File: src/rtl/addsub_pkg.sv
`default_nettype none
// ============================================================================
// Module      : addsub_pkg
// Description : Shared constants and elaboration helpers for the pipelined
//               slice-serial adder/subtractor.
// Revision    : 1.0 - initial release
// ============================================================================
package addsub_pkg;

    localparam int DEF_WIDTH = 16;
    localparam int DEF_SLICE = 4;

    // Pipeline depth: one stage per SLICE-bit group of the operands.
    function automatic int calc_stages(input int width, input int slice);
        return width / slice;
    endfunction

    // Geometry is legal only when the operand splits into whole slices.
    function automatic bit slice_ok(input int width, input int slice);
        return (slice > 0) && (width >= slice) && ((width % slice) == 0);
    endfunction

endpackage : addsub_pkg
`default_nettype wire

File: src/rtl/add_slice.sv
`default_nettype none
// ============================================================================
// Module      : add_slice
// Description : Combinational SLICE-bit adder with carry-in and carry-out.
// Revision    : 1.0 - initial release
// ============================================================================
module add_slice #(
    parameter int SLICE = 4
) (
    input  logic [SLICE-1:0] a,
    input  logic [SLICE-1:0] b,
    input  logic             ci,
    output logic [SLICE-1:0] s,
    output logic             co
);

    // Widen by one bit so the slice carry falls out of the top.
    assign {co, s} = {1'b0, a} + {1'b0, b} + {{SLICE{1'b0}}, ci};

endmodule : add_slice
`default_nettype wire

File: src/rtl/pipe_addsub.sv
`default_nettype none
// ============================================================================
// Module      : pipe_addsub
// Description : Pipelined adder/subtractor computing SLICE result bits per
//               stage with a single carry between stages. Operand slices are
//               skewed forward and result slices deskewed through the stage
//               registers so every beat leaves aligned. Valid/ready flow
//               control stalls the whole pipe when the output is blocked.
// Revision    : 1.0 - initial release
// ============================================================================
module pipe_addsub
    import addsub_pkg::*;
#(
    parameter int WIDTH = DEF_WIDTH,
    parameter int SLICE = DEF_SLICE
) (
    input  logic             clk,
    input  logic             rst,
    input  logic [WIDTH-1:0] a,
    input  logic [WIDTH-1:0] b,
    input  logic             c_in,
    input  logic             sub,
    input  logic             in_valid,
    output logic             in_ready,
    output logic [WIDTH-1:0] sum,
    output logic             c_out,
    output logic             ovf,
    output logic             out_valid,
    input  logic             out_ready
);

    localparam int STAGES = calc_stages(WIDTH, SLICE);
    localparam int LAST   = STAGES - 1;

    if (!slice_ok(WIDTH, SLICE)) begin : g_bad_slice
        $error("pipe_addsub: WIDTH must be a non-zero multiple of SLICE");
    end

    // Per-stage registers. r_a/r_b carry the not-yet-consumed operand bits
    // (B already in its effective, possibly inverted, form); r_s holds the
    // result bits produced so far; r_c is the carry into the next stage.
    logic [STAGES-1:0] r_v;
    logic [STAGES-1:0] r_c;
    logic [WIDTH-1:0]  r_a [STAGES];
    logic [WIDTH-1:0]  r_b [STAGES];
    logic [WIDTH-1:0]  r_s [STAGES];

    logic [STAGES-1:0] w_v_in;
    logic [STAGES-1:0] w_c_in;
    logic [STAGES-1:0] w_co;
    logic [WIDTH-1:0]  w_a_in  [STAGES];
    logic [WIDTH-1:0]  w_b_in  [STAGES];
    logic [WIDTH-1:0]  w_s_in  [STAGES];
    logic [WIDTH-1:0]  w_s_new [STAGES];
    logic [SLICE-1:0]  w_ss    [STAGES];
    logic              w_adv;

    // The pipe moves only when the output slot is empty or being drained,
    // so out_ready never reaches the output registers combinationally.
    assign w_adv    = !r_v[LAST] || out_ready;
    assign in_ready = !rst && w_adv;

    for (genvar k = 0; k < STAGES; k++) begin : g_stage
        if (k == 0) begin : g_head
            // Subtract as a + ~b + ~c_in; mode is folded into the operands
            // here, so later stages never need to know it.
            assign w_v_in[k] = in_valid;
            assign w_a_in[k] = a;
            assign w_b_in[k] = sub ? ~b : b;
            assign w_c_in[k] = sub ? ~c_in : c_in;
            assign w_s_in[k] = '0;
        end else begin : g_body
            assign w_v_in[k] = r_v[k-1];
            assign w_a_in[k] = r_a[k-1];
            assign w_b_in[k] = r_b[k-1];
            assign w_c_in[k] = r_c[k-1];
            assign w_s_in[k] = r_s[k-1];
        end

        add_slice #(
            .SLICE (SLICE)
        ) u_add_slice (
            .a  (w_a_in[k][k*SLICE +: SLICE]),
            .b  (w_b_in[k][k*SLICE +: SLICE]),
            .ci (w_c_in[k]),
            .s  (w_ss[k]),
            .co (w_co[k])
        );

        // Unresolved upper result bits are zero, so OR-in the new slice.
        assign w_s_new[k] = w_s_in[k] | (WIDTH'(w_ss[k]) << (k * SLICE));
    end

    // Stage registers: clear on reset, freeze on stall, and only reload the
    // data of a slot that actually carries a beat.
    always_ff @(posedge clk) begin
        if (rst) begin
            r_v <= '0;
            r_c <= '0;
            for (int k = 0; k < STAGES; k++) begin
                r_a[k] <= '0;
                r_b[k] <= '0;
                r_s[k] <= '0;
            end
        end else if (w_adv) begin
            r_v <= w_v_in;
            for (int k = 0; k < STAGES; k++) begin
                if (w_v_in[k]) begin
                    r_a[k] <= w_a_in[k];
                    r_b[k] <= w_b_in[k];
                    r_s[k] <= w_s_new[k];
                    r_c[k] <= w_co[k];
                end
            end
        end
    end

    assign sum       = r_s[LAST];
    assign c_out     = r_c[LAST];
    assign out_valid = r_v[LAST];
    // Overflow from registered sign bits only; all-zero after reset gives 0.
    assign ovf = (r_a[LAST][WIDTH-1] == r_b[LAST][WIDTH-1]) &&
                 (r_s[LAST][WIDTH-1] != r_a[LAST][WIDTH-1]);

endmodule : pipe_addsub
`default_nettype wire

File: config.mk
export PLATFORM = ihp-sg13g2
export DESIGN_NAME = pipe_addsub
export DESIGN_NICKNAME = d
export VERILOG_FILES = /design/src/rtl/addsub_pkg.sv /design/src/rtl/add_slice.sv /design/src/rtl/pipe_addsub.sv
export SDC_FILE = /design/constraint.sdc
export NUM_CORES = 1
export LEC_CHECK = 0
export BUFFER_PORTS_ARGS = -buffer_cell sg13g2_buf_2
export CAP_MARGIN = 10
export CORE_AREA = 17 17 149 152
export DETAILED_ROUTE_END_ITERATION = 8
export DIE_AREA = 0 0 166 169
export PLACE_DENSITY = 0.73
export SLEW_MARGIN = 0
export SYNTH_ARGS = -nofsm -noshare
export SYNTH_HDL_FRONTEND = slang
export SYNTH_SLANG_ARGS = --single-unit
export TNS_END_PERCENT = 50
File: constraint.sdc
create_clock -name clk -period 3.2 [get_ports clk]
set_clock_uncertainty 0.05 [all_clocks]
set_input_delay 0.16 -clock clk [delete_from_list [all_inputs] [get_ports clk]]
set_output_delay 0.16 -clock clk [all_outputs]
set_load 0.01 [all_outputs]
# After elaboration in Yosys (flattened, before gate mapping)
# Memory sizes are Yosys's and may differ from the RTL's.
# Cells that the tools add are included.
[totals]
mem_bits_rw = 192
regBits = 8
n_memories = 3
input_bits = 38
word_cells = 76
[op_classes]
n_reduce_logical = 9
eq_ne = 2
n_bitwise = 17
add_sub_neg = 8
n_mux = 32
[memory_table]
columns = ["name", "words", "word_bits", "rd", "rd_clocked_by_memory_dff", "write_ports", "line_no", "rtl"]
rows = [
  ["r_a", 4, 16, 4, 0, 4, "pipe_addsub.sv:44", "logic [WIDTH-1:0] r_a [STAGES];"],
  ["r_b", 4, 16, 4, 0, 4, "pipe_addsub.sv:45", "logic [WIDTH-1:0] r_b [STAGES];"],
  ["r_s", 4, 16, 4, 0, 4, "pipe_addsub.sv:46", "logic [WIDTH-1:0] r_s [STAGES];"],
]
[op_table]
columns = ["cell", "n"]
rows = [
  ["$mux 16", 13],
  ["$add 4x4->5", 4],
  ["$add 5x1->5", 4],
  ["$mux 1", 19],
  ["$not 16->16", 1],
  ["$or 16x12->16", 1],
  ["$or 16x16->16", 1],
  ["$or 16x8->16", 1],
  ["$or 1x1->1", 12],
  ["$reduce_and 2->1", 4],
  ["$logic_and 1x1->1", 2],
  ["$logic_not 1->1", 2],
  ["$eq 1x1->1", 1],
  ["$logic_or 1x1->1", 1],
  ["$ne 1x1->1", 1],
  ["$not 1->1", 1],
]

# Depth between registers and ports, before layout
# Gate-level depths: netlist of run 1.
[logic_depth]
ltp_word = 6
ltp_mapped = 8

# By module
# A second synthesis of run 1 with hierarchy kept.
[hier_totals]
hier_cells = 535
area_unflattened_um2 = 9365.8
[by_module_without_submodules]
columns = ["mod", "n_inst", "cells_each", "area_per_inst_um2", "seq_area_each_um2"]
rows = [
  ["pipe_addsub", 1, 451, 8393.4, 4800.9],
  ["add_slice", 4, 21, 243.1, 0.0],
]

# Least setup slack after synthesis of run 1
# Ideal clock, no wire load.
[synth_timing]
path_kind = "register to register"
start = "register r_v[3]"
end = "memory r_s[1][7] in the netlist's numbering"
required_ns = 3.033
stages_incl_launch_ff = 7
t_arrival_ns = 0.841
synth_period_minus_slack_ns = 1.007
setup_time_ns = 0.117
setup_slack_ns = 2.193
path_cell_list = "dfrbpq_1 > nor2b_2 > nor2_1 > and2_1 > buf_4 > buf_4 > a21o_1"
[synth_rtl]
columns = ["element", "line_no", "rtl"]
rows = [
  ["from (decl)", "pipe_addsub.sv:42", "logic [STAGES-1:0] r_v;"],
  ["from (signal assigned)", "pipe_addsub.sv:106", "r_v <= w_v_in;"],
  ["to (decl)", "pipe_addsub.sv:46", ""],
]

==> out/summary.md, run 1 <==
The tools report the category of the worst setup path launch point as a primary input. The antenna violation net count after detailed routing is 0, and the final worst-path cycle share is 49.6%. STA puts the critical path data required time at 3.37 ns. The number of antenna diodes in the final layout is 0. The tools report the number of max-fanout violations in the final report as 1. The number of synthesis warnings is 1.

The highest ir drop seen on vdd is 2.36 mV, and the combined area of all synthesized cells is 8570 µm². The number of hold violations in the final report was 0; the count of final max-slew check failures was 0. The post-synthesis to final-layout area growth works out to 20.4%. The worst setup path is captured at a register. The switching portion of total power works out to 15.7%. Initial antenna violation count: 0. The clock passes through at most 2 buffers. By count the netlist is led by 98 x dfrbpq_1, 69 x inv_1, 61 x a22oi_1.

The worst-skew pair later-pin latency is 0.34 ns, and the areal power density over the cells is 249 nW/µm². In this run the static leakage power is 497 nW. The checks that failed: max-fanout violations. The run gives 0 as the number of setup violations in the final report. Summing all placed instances gives a cell area of 9620 µm².

Synthesis inferred 98 register bits. In this run, post-CTS repair resized a total of 0 instances. In this run the number of H-tree levels came out at 4. The largest total area in the synthesized netlist belongs to dfrbpq_1.

The critical path is of the in2reg type. The setup check on the worst reg-to-reg path leaves a slack of 1.81 ns. In this run, the number of DRC markers left after iteration 0 of detailed routing was 146. Xor and xnor area share after synthesis: 7.12%. The simple-gate share of the synthesized area works out to 13.2%. Summed over all nets, the half-perimeter wirelength after detailed placement is 10.9 mm.

In the final layout, the share of cells above drive strength 1 is 11.6%. Summed over its instances, the top area cell type makes up 56.1% of the synthesized netlist area. The final weighted congestion of routability-driven global placement is 0.517. The clock network burns 26.7% of the power. Counting the buffers created by CTS gives 17. At the end of the flow, the number of nets in the layout was 722. Final critical-path required period: 1.59 ns.

The vias per cell came out at 5.15. Across the placement rows, the number of tap cells is 0. The final design instance area without fill was 10300 µm². Input and output buffers added on the ports amount to 57. For the count of different cell masters after synthesis, the log shows 29.

Final hold analysis gives a worst-case slack of 0.0262 ns. The number of placed I/O pins came out at 58. By area the synthesized netlist is led by dfrbpq_1 56%, a22oi_1 7.7%, inv_1 4.4%.

For the pin with the worst max-slew slack, the measured transition is 0.428 ns. The total routing resource utilization after global routing was 6.86%. The cell count after synthesis is 500.

In this run the tightest slew margin relative to its limit is 82.9%. First-pass GRT wire length: 22.5 mm. Setup repair after global routing left no endpoint under its margin. After synthesis, the largest family of logic cells by area is compound AO/OA/AOI/OAI gates. The completed layout was analyzed and its total power is 2.56 mW. The die is 166 µm wide.

The area fraction in compound gates after synthesis is 14.4%, and the via count of the first global-routing pass is 3742. Summed over all nets, the switching power comes to 401 µW. The vertical die dimension was 169 µm. The flow ran to the end, but the final reports show violations.

The classification of the worst-slack hold path is in2reg. Measured against the total synthesized area, the mux share comes to 0.212%. Averaged over all synthesized cells, the footprint is 17.1 µm². The internal power summed over all cells was 2.16 mW; the final total negative setup slack was 0 ns. The die covers 28100 µm². For this run, the detailed router's first-pass iteration total came to 5. The routed length per placed instance works out to 19.8 µm. For this configuration, the core starts out at a cell density of 49.2%. The logs give 631 MHz for the fmax and 17 for the maximum number of pins on one net before global-route repair. The tool flagged a number of max-cap violations equal to 0.

For this run the aggregate overflow at the end of global routing stands at 0. The tools report the clock tree root buffer cell as buf_4. The sequential fraction of the synthesis area came out at 56.1%. Along the worst path, the maximum fanout reaches 8.

For the clock net sink count, the log shows 98. Across all layers, the routed design uses 3587 vias. The most used standard cell by instance count after synthesis was dfrbpq_1.

For this block, the routed nets add up to 13.8 mm of wire. The share of total power dissipated in sequential elements is 67.2%. The floorplan has 35 rows. Combinational logic burns 6.2% of the power. The residual DRC count is 0.

STA puts the critical path data arrival time at 1.75 ns. TritonCTS built the clock tree. The dominant synthesized flop cell is dfrbpq_1. The register clock-pin slew on the reported worst setup and hold paths came out at 0.04 ns.

In this run the standard cell core region covers 17400 µm².
## routing by layer
layer / track usage [%] / wire length (µm)
Metal4: 0 / 160
Metal5: 0 / 0
Metal2: 18.1 / 7700
Metal3: 10.4 / 5920
## critical path, cell delays in order
cell and delay [ns]:
dlygate4sd3_1 0.37, buf_2 0.12, buf_1 0.15, nor3_1 0.38, buf_1 0.23, buf_1 0.19, a22oi_1 0.10, inv_1 0.05
## sequential cells by signal (all words and copies together) (netlist names)
signal	count
r_v	4
r_c	4
r_a	25
r_s	40
r_b	25
## worst paths after layout
path                                               from                        to  cells past startpoint
worst max-delay path                                rst  r_s[3][11]$_SDFFCE_PN0P_                      8
worst min-delay path                          out_ready       r_v[0]$_SDFFE_PP0P_                      4
worst max register to register      r_v[3]$_SDFFE_PP0P_  r_s[3][11]$_SDFFCE_PN0P_                      6
worst min register to register  r_s[0][1]$_SDFFCE_PN0P_   r_s[1][1]$_SDFFCE_PN0P_                      2
## repair_timing
| action | in CTS | in global routing |
|---|---|---|
| setup buffers | 0 | 0 |
| setup endpoints to repair | 0 | 0 |
| hold buffers | 14 | 0 |
| hold endpoints to repair | 16 | 0 |
## layout by cell type (no fill, tap or decap), types with 2 or more instances in the layout
cell and count:
a21o_1 8, a21oi_1 30, a21oi_2 4, a22oi_1 61, and2_1 13, buf_1 30, buf_2 57, buf_8 16
dfrbpq_1 98, dlygate4sd3_1 14, inv_1 83, nand2_1 49, nand2b_1 4, nand3_1 10, nor2_1 34, nor2b_1 3
nor3_1 16, nor3_2 2, o21ai_1 14, or2_1 3, tiehi 98, xnor2_1 24, xor2_1 18
## stage by stage
step	std cells	utilization, %	setup slack (ns)
floorplan	597	-	2.19
global placement	651	55.3	1.74
detailed placement	651	55.3	1.64
CTS	696	59.3	1.61
global route	696	59.3	1.51
finish	696	59.3	1.61
## power by group through the flow
stage	clock [mW]	sequential [mW]	combinational, mW
4_1_cts	0.704	1.72	0.156
6_report	0.684	1.72	0.158
3_3_place_gp	0	1.74	0.139
2_1_floorplan	0	1.73	0.113
3_5_place_dp	0	1.74	0.144
5_1_grt	0.749	1.72	0.178
## layout make-up
cell class	instances	area, µm²
clock buffers	17	392
clock inverters	14	76.2
fillers	915	7090
inverters	69	376
multi-input cells	299	2990
flip-flops and latches	98	4800
tie cells	98	711
repair buffers	101	963
## cells by family after synthesis
logic type             Yosys count
XOR/XNOR                        42
multiplexers                     1
AO/OA/AOI/OAI                  118
AND/OR/NAND/NOR                138
buffers and inverters          102
flip-flops                      98
other                            1
(Power assumes the default switching activity.)
==> inputs of run 2 (changes only) <==
- ABC_AREA: not set -> 1
- CORE_AREA: 17 17 149 152 -> 17 17 146 149
- DIE_AREA: 0 0 166 169 -> 0 0 163 166
- PLACE_DENSITY: 0.73 -> 0.74
- clock period: 3.2 -> 1.58 ns (I/O delays scaled with it)
==> run 2 against run 1 <==
  * Worst setup slack lost 1.5 ns
  * Critical endpoint is now r_c[0]$_SDFFE_PP0P_
  * The flow still finishes with violations (max-fanout violations)
  * Synthesized area fell by 4.4%
  * Register-to-register slack got worse by 1.7 ns
  * Critical path type is now reg2reg
  * First-iteration DRC count shrank 19%
  * Total power up 100%
  * Worst hold slack lost 0.013 ns
  * Via count is 4.3% lower
==> out/summary.md, run 2 <==
The flow ran to the end, but the final reports show violations. The final reports fail on max-fanout violations. Number of buffers created by CTS: 17. Timing analysis after detailed placement gives a worst setup slack of 0.360 ns.

For the combined area of all synthesized cells, the log shows 8190 µm². The tree is rooted in a buf_4. In this run the remaining antenna-violating nets after routing total 0. Count of different cell masters after synthesis: 20. In this run the vertical extent of the chip is 166 µm.

Summed over all cells, the static leakage comes to 438 nW. The synthesis-stage register bit count is 98. The residual DRC count is 0, and the violation count after the first detailed-route iteration is 118.

In the layout the commonest cells are 143 x nand2_1, 103 x o21ai_1, 98 x dfrbpq_1, 98 x tiehi, 90 x inv_1. Setup violations remaining at the end of the flow were counted as 0. The path class of the tightest hold or removal check is in2reg. For this run, the number of standard cells in the final layout without fillers is 733. The post-layout total power was 5.18 mW. The first detailed-routing pass ran for 4 iterations.

In this run the tightest slew margin relative to its limit is 91.1%. Summed over all layers, the global routing overflow is 0. The biggest cell delay along the critical path was 0.37 ns; the Metal3 layer wire length in the routed design was 5.14 mm. The run gives 9420 µm² as the post-place instance area. Leaving out fill and tap cells, the most frequent cell in the layout is nand2_1. For this run, the leading register cell type out of synthesis is dfrbpq_1.

Synthesis produced a netlist whose cell count is 509. The count of final max-slew check failures was 0. The number of flip-flops in the largest register was 40; the slew at the pin closest to its max-slew limit was 0.223 ns.

The logs give 9.63 mm for the half-perimeter wire length after placement and 1.67 ns for the arrival time of data at the critical path endpoint. The terminating pin of the worst hold path is r_a[0][4]$_SDFFCE_PN0P_. The tools report the capture instance of the worst register-to-register path as r_c[0]$_SDFFE_PP0P_. After synthesis, the cell types taking the most area are dfrbpq_1 59%, nand2_1 13%, o21ai_1 11%. The initial standard-cell utilization of the core is 49.5%, and the total routing resource utilization after global routing is 6.44%. The congestion estimate from routability-driven global placement came to 0.498. Sequential elements use 58.6% of the synthesized area. The tools report the worst min-delay path startpoint as in_valid. The critical-path maximum fanout is 5. Start-to-end type of the worst setup path: reg2reg. The initial antenna violation count was 0. The number of max-cap violations came out at 0. Clock-pin slew was measured on the worst setup and hold paths at 0.04 ns. Utilization of the core after routing: 62.8%. The worst endpoint required time came out at 1.75 ns.

The logs give 3628 for the via count of the first global-routing pass and 12.1 mm for the total wire length after detailed routing. For this block, the via count after detailed routing is 3433. The synthesized area per cell works out to 16.1 µm². TritonCTS built the clock tree.

Final total negative setup slack: 0 ns. Most used standard cell by instance count after synthesis: nand2_1. The final critical-path required period was 1.50 ns.

Traced cell by cell, the critical path runs through nor2b_2 -> inv_2 -> nand2_1 -> nor2_1 -> dlygate4sd3_1 -> a21oi_1 -> dlygate4sd3_1. After layout, the worst setup slack is 0.0779 ns. After the last flow step, the layout net total stands at 759. The length of routed wiring on Metal2 is 6.93 mm.

Cells with a size suffix above 1 make up 11.9% of the layout. Setup slack on the worst flop-to-flop path: 0.08 ns. The first-pass GRT wire length came out at 20.3 mm. Cell taking the most area after synthesis: dfrbpq_1. The area share of the leading cell type in the synthesized netlist is 58.6%, and the length of routed Metal4 wiring is 79 µm. Worst-skew pair later-pin latency: 0.34 ns. The vias per cell works out to 4.68. Setup repair after global routing left no endpoint under its margin.

In the finished design, the share of the clock period the worst path needs comes to 95.1%. The clock drives 98 sinks. The floorplan has 34 rows. The floorplan step defined a die boundary enclosing 27100 µm².

Hold is met by 0.0134 ns. Derived from the worst setup path, the maximum achievable clock frequency is 666 MHz. For the final design instance area without fill, the log shows 10400 µm². The clock passes through at most 2 buffers. The category of the worst setup path launch point is a register. Entering global routing, the biggest net connects 17 pins. In this run the critical register-to-register path is launched from r_v[3]$_SDFFE_PP0P_.

The tools report the number of synthesis warnings as 1. The H-tree level count came out at 4. IR analysis of the VDD net gives a maximum drop of 12.5 mV. The die span in x works out to 163 µm.

In this design, the critical path's most frequently occurring cell is dlygate4sd3_1. The instance count along the most critical hold path is 5, and the number of inserted diodes is 0. Quantity of I/O buffers inserted on ports: 57. Number of max-fanout violations in the final report: 1. The register containing the most flip-flops in the final layout was r_s.

The commonest cells after synthesis are 143 x nand2_1, 103 x o21ai_1, 98 x dfrbpq_1. The number of placed I/O pins is 58. The highest-delay cell along the critical path is dlygate4sd3_1. Fill cells in the final layout number 854.

The run gives 672 as the number of cells in the design after placement. The path depth of the worst reg2reg path was 7; the well tap count was 0. In the final layout, the registers with the most flip-flops are r_s: 40 flops, r_a: 25 flops, r_b: 25 flops.

The tools report the number of hold violations in the final report as 0. The routed length per placed instance works out to 16.6 µm. Relative to the synthesized area, the layout overhead comes to 26.8%. In this run the power density over the cells is 499 nW/µm². The tools report the category of the worst setup path capture point as a register. The tools report the core area as 16500 µm².
## run 2: cell count changes in the layout (fill, tap and decap cells not counted), moves of 7 or more
cell / previous run / this run
a21o_1: 8 / 1
a21oi_1: 30 / 5
a22oi_1: 61 / 0
and2_1: 13 / 0
dlygate4sd3_1: 14 / 30
inv_1: 83 / 90
nand2_1: 49 / 143
nand3_1: 10 / 3
nor2_1: 34 / 16
nor3_1: 16 / 0
o21ai_1: 14 / 103
## run 2: area by class of cell
type,instances,area [µm²],share of cell area (%)
Sequential cell,98,4800,46.2
Multi-Input combinational cell,316,2790,26.8
Timing Repair Buffer,112,1190,11.5
Tie cell,98,711,6.85
Inverter,78,428,4.12
Clock buffer,17,392,3.77
Clock inverter,14,76.2,0.734
## run 2: cells by family (layout without fill, tap and decap cells)
group,Yosys count,after routing,share of synthesized area (%)
compound gates,110,110,12.3
buf+inv,94,221,7.25
xor+xnor,33,33,5.85
simple gates,173,173,15.9
other cells,1,98,0.0887
flops,98,98,58.6
## run 2: report_power, final
| group | total [mW] | internal (mW) | switching (mW) |
|---|---|---|---|
| clock | 1.39 | 0.791 | 0.596 |
| sequential | 3.48 | 3.45 | 0.0285 |
| combinational | 0.309 | 0.138 | 0.171 |
## run 2: worst max path at each step
stage | startpoint | endpoint | depth (start not counted)
after CTS | r_v[3]$_SDFFE_PP0P_ | r_c[0]$_SDFFE_PP0P_ | 7
after global routing | r_v[3]$_SDFFE_PP0P_ | r_c[0]$_SDFFE_PP0P_ | 7
final | r_v[3]$_SDFFE_PP0P_ | r_c[0]$_SDFFE_PP0P_ | 7
after floorplan | r_v[3]$_SDFFE_PP0P_ | r_b[0][4]$_SDFFCE_PN0P_ | 8
after detailed placement | r_v[3]$_SDFFE_PP0P_ | r_b[2][12]$_SDFFCE_PN0P_ | 8
after global placement | r_v[3]$_SDFFE_PP0P_ | r_b[2][12]$_SDFFCE_PN0P_ | 8
## run 2: what timing repair did
action | CTS | global route
resized for setup | 0 | 1
hold buffers | 30 | 0
endpoints found under the hold margin | 29 | 0
setup buffers | 0 | 0
setup endpoints to repair | 0 | 1
## run 2: per-layer routing
metal | track usage (%) | vias up | part of all wire (%)
Metal5 | 0 | - | 0
Metal4 | 0 | 0 | 0.65
Metal3 | 10.1 | 20 | 42
Metal2 | 16.2 | 1415 | 57
Metal1 | - | 1998 | -
## run 2: worst max-delay path: cells and delay by family, from the launching register on
kind	cells	cell delay, ns
AOI/OAI and AO/OA	1	0.07
buffers and inverters	3	0.81
DFF	1	0.18
and+or+nand+nor	3	0.28
==> inputs of run 3 (changes only) <==
- ABC_AREA: 1 -> not set
- CORE_AREA: 17 17 146 149 -> 17 17 149 152
- DIE_AREA: 0 0 163 166 -> 0 0 166 169
- PLACE_DENSITY: 0.74 -> 0.73
==> run 3 against run 2 <==
  * The flow still finishes with violations (max-fanout violations)
  * Core utilization shrank 1.9 points
  * Design area is 2.0% higher
  * Clock-buffer cell count stayed put
  * Sequential cell count unchanged
  * Critical endpoint is now r_a[0][8]$_SDFFCE_PN0P_
  * Largest cell class unchanged
  * Highest routed layer unchanged
==> out/summary.md, run 3 (synthesized netlist as in run 1, its figures left out) <==
For the count of non-filler cells in the finished layout, the log shows 713. The final worst-path cycle share is 91.2%, and the critical-path maximum fanout is 8. The tools report the count of final max-slew check failures as 0. The net count reported at finish was 739. The final reports fail on max-fanout violations. For this block, the via count after detailed routing is 3639. For the final routed database, the setup TNS stands at 0 ns. The worst setup path is captured at a register.

The first-pass GRT wire length is 22.8 mm, and the static power due to leakage is 483 nW. Global routing usage on Metal3: 10.7%. The tools report the clock tree root buffer cell as buf_4.

The routed design uses 5.94 mm of Metal3 wire. Measured against its own limit, the worst slew margin works out to 82.4%. The maximum number of pins on one net before global-route repair came out at 17. Arrival time of data at the critical path endpoint: 1.61 ns.

The setup path with the least slack is of type in2reg. The highest-delay cell along the critical path is dlygate4sd3_1. The run gives 0 as the number of max-cap violations.

The first routing iteration left 169 violations. Derived from the worst setup path, the maximum achievable clock frequency is 694 MHz. The number of flip-flops in the largest register is 40. More flip-flops sit in one register than any other, and that register is r_s.

Classification of the worst-slack hold path: in2reg. The die span in x was 166 µm; the clock net sink count was 98. After detailed routing, the number of remaining DRC violations is 0. Setup repair after global routing left no endpoint under its margin. In this run the remaining antenna-violating nets after routing total 0. The number of setup buffers added after CTS is 0. IR analysis of the VDD net gives a maximum drop of 11.6 mV.

The flow ran to the end, but the final reports show violations. No sink is reached through more buffers than the 2 on the longest clock path. The register clock-pin slew on the reported worst setup and hold paths came out at 0.04 ns. The number of buffers created by CTS is 17, and the number of inserted diodes is 0. The later pin in the worst-skew pair is clocked with a latency of 0.33 ns.

After global routing, the most crowded layer is Metal2. The via count of the first global-routing pass is 3833. The biggest cell delay along the critical path was 0.37 ns; the number of hold violations in the final report was 0.

The first detailed-routing pass took 4 iterations. The number of max-fanout violations in the final report was 1; the post-synthesis to final-layout area growth was 23.6%. The vias per cell is 5.10, and the quantity of I/O buffers inserted on ports is 57.

After floorplanning, the core was sized to cover 17400 µm². Detailed placement finished with a half-perimeter wire length of 10.6 mm. TritonCTS built the clock tree.

For this run, global-route usage on Metal2 was measured as 17.8%. The flow inserted 0 tap cells. The total overflow left after global routing is 0. The logs give 0 for the initial antenna violation count and 49.2% for the initial standard-cell utilization of the core. The worst setup path is launched from a primary input.

Standard-cell row count: 35. In this design, the critical path's most frequently occurring cell is buf_2. Power spread over the standard cell area amounts to 493 nW/µm². The library cells used most frequently in the layout, excluding fill and tap cells, are 98 x dfrbpq_1, 98 x tiehi, 83 x inv_1. Global routing consumed, on the Metal4 layer, 0.0165% of the routing resources.

For the pin with the worst max-slew slack, the measured transition is 0.442 ns. The final critical-path required period came out at 1.44 ns. The die covers 28100 µm².

The congestion estimate from routability-driven global placement came to 0.527. The length of routed wiring on Metal2 was 7.42 mm. Including well taps, the total number of placed cells is 654. Share of layout cells above drive strength 1: 12.1%. The routed design uses 245 µm of Metal4 wire. The tools report the H-tree level count as 4. Data on the critical path is required at its endpoint by 1.74 ns.

Setup violations remaining at the end of the flow were counted as 0. The routed length per placed instance came out at 19.1 µm. The largest registers in the layout are r_s: 40 flops, r_a: 25 flops, r_b: 25 flops.

The number of placed I/O pins was 58; the total routing resource utilization after global routing was 6.88%. Summed over all layers, the routed wires come to 13.6 mm. The vertical die dimension was 169 µm. The critical path goes through dlygate4sd3_1 -> buf_2 -> nand2b_2 -> and2_1 -> buf_2 -> buf_2 -> nand2_1 -> a21oi_1 -> dlygate4sd3_1.
-- run 3: cell types whose count changed in the layout (fill, tap and decap cells not counted), moves of 4 or more --
| cell | delta |
|---|---|
| nand2_1 | -94 |
| o21ai_1 | -89 |
| a22oi_1 | +61 |
| a21oi_1 | +25 |
| nor2_1 | +18 |
| nor3_1 | +16 |
| and2_1 | +13 |
| a21o_1 | +7 |
| inv_1 | -7 |
| nand3_1 | +7 |
| xnor2_1 | +6 |
| buf_1 | +5 |
| nand2_2 | -4 |
| nor2_2 | -4 |
-- run 3: final cells by class --
class,count,area (µm²)
fill,904,6810
sequential,98,4800
multi-input combinational,299,3000
timing repair buffer,118,1240
tie,98,711
clock buffer,17,392
inverter,69,376
clock inverter,14,76.2
-- run 3: stage by stage --
stage	power (mW)	utilization [%]	setup WS (ns)	area [µm²]	hold slack (ns)
after floorplan	3.74	-	0.573	9270	0.135
after global placement	3.81	55.5	0.355	9660	0.189
after detailed placement	3.82	55.5	0.324	9660	0.194
after CTS	5.25	60.7	0.0300	10600	0.000539
after global routing	5.39	60.9	0.0157	10600	0.00989
final	5.22	60.9	0.139	10600	0.0175
-- run 3: routing by layer --
| metal | part of all wire [%] | vias up |
|---|---|---|
| Metal2 | 55 | 1549 |
| Metal1 | - | 2039 |
| Metal3 | 44 | 51 |
| Metal5 | 0 | - |
| Metal4 | 1.8 | 0 |
-- run 3: timing repair --
item / CTS / global route
hold buffers: 27 / 1
hold endpoints to repair: 28 / 1
setup endpoints to repair: 0 / 1
gates resized for setup: 0 / 3
-- run 3: worst max-delay path, delay by kind of cell --
| kind | cells | cell delay [ns] |
|---|---|---|
| buffers and inverters | 5 | 1.08 |
| and+or+nand+nor | 3 | 0.38 |
| AOI/OAI and AO/OA | 1 | 0.06 |
-- run 3: path summary, 6_finish.rpt --
check	slack, ns	end	cells past startpoint	from
worst min-delay path	0.02	r_c[0]$_SDFFE_PP0P_	5	a[3]
worst max-delay path	0.14	r_a[0][8]$_SDFFCE_PN0P_	9	out_ready
worst max register to register	0.17	r_a[0][8]$_SDFFCE_PN0P_	7	r_v[3]$_SDFFE_PP0P_
worst min register to register	0.25	r_s[0][1]$_SDFFCE_PN0P_	2	r_s[0][1]$_SDFFCE_PN0P_
-- run 3: report_power, final --
part	internal, mW	switching (mW)
Combinational	0.160	0.182
Clock	0.790	0.597
Sequential	3.45	0.0389
Total	4.40	0.818
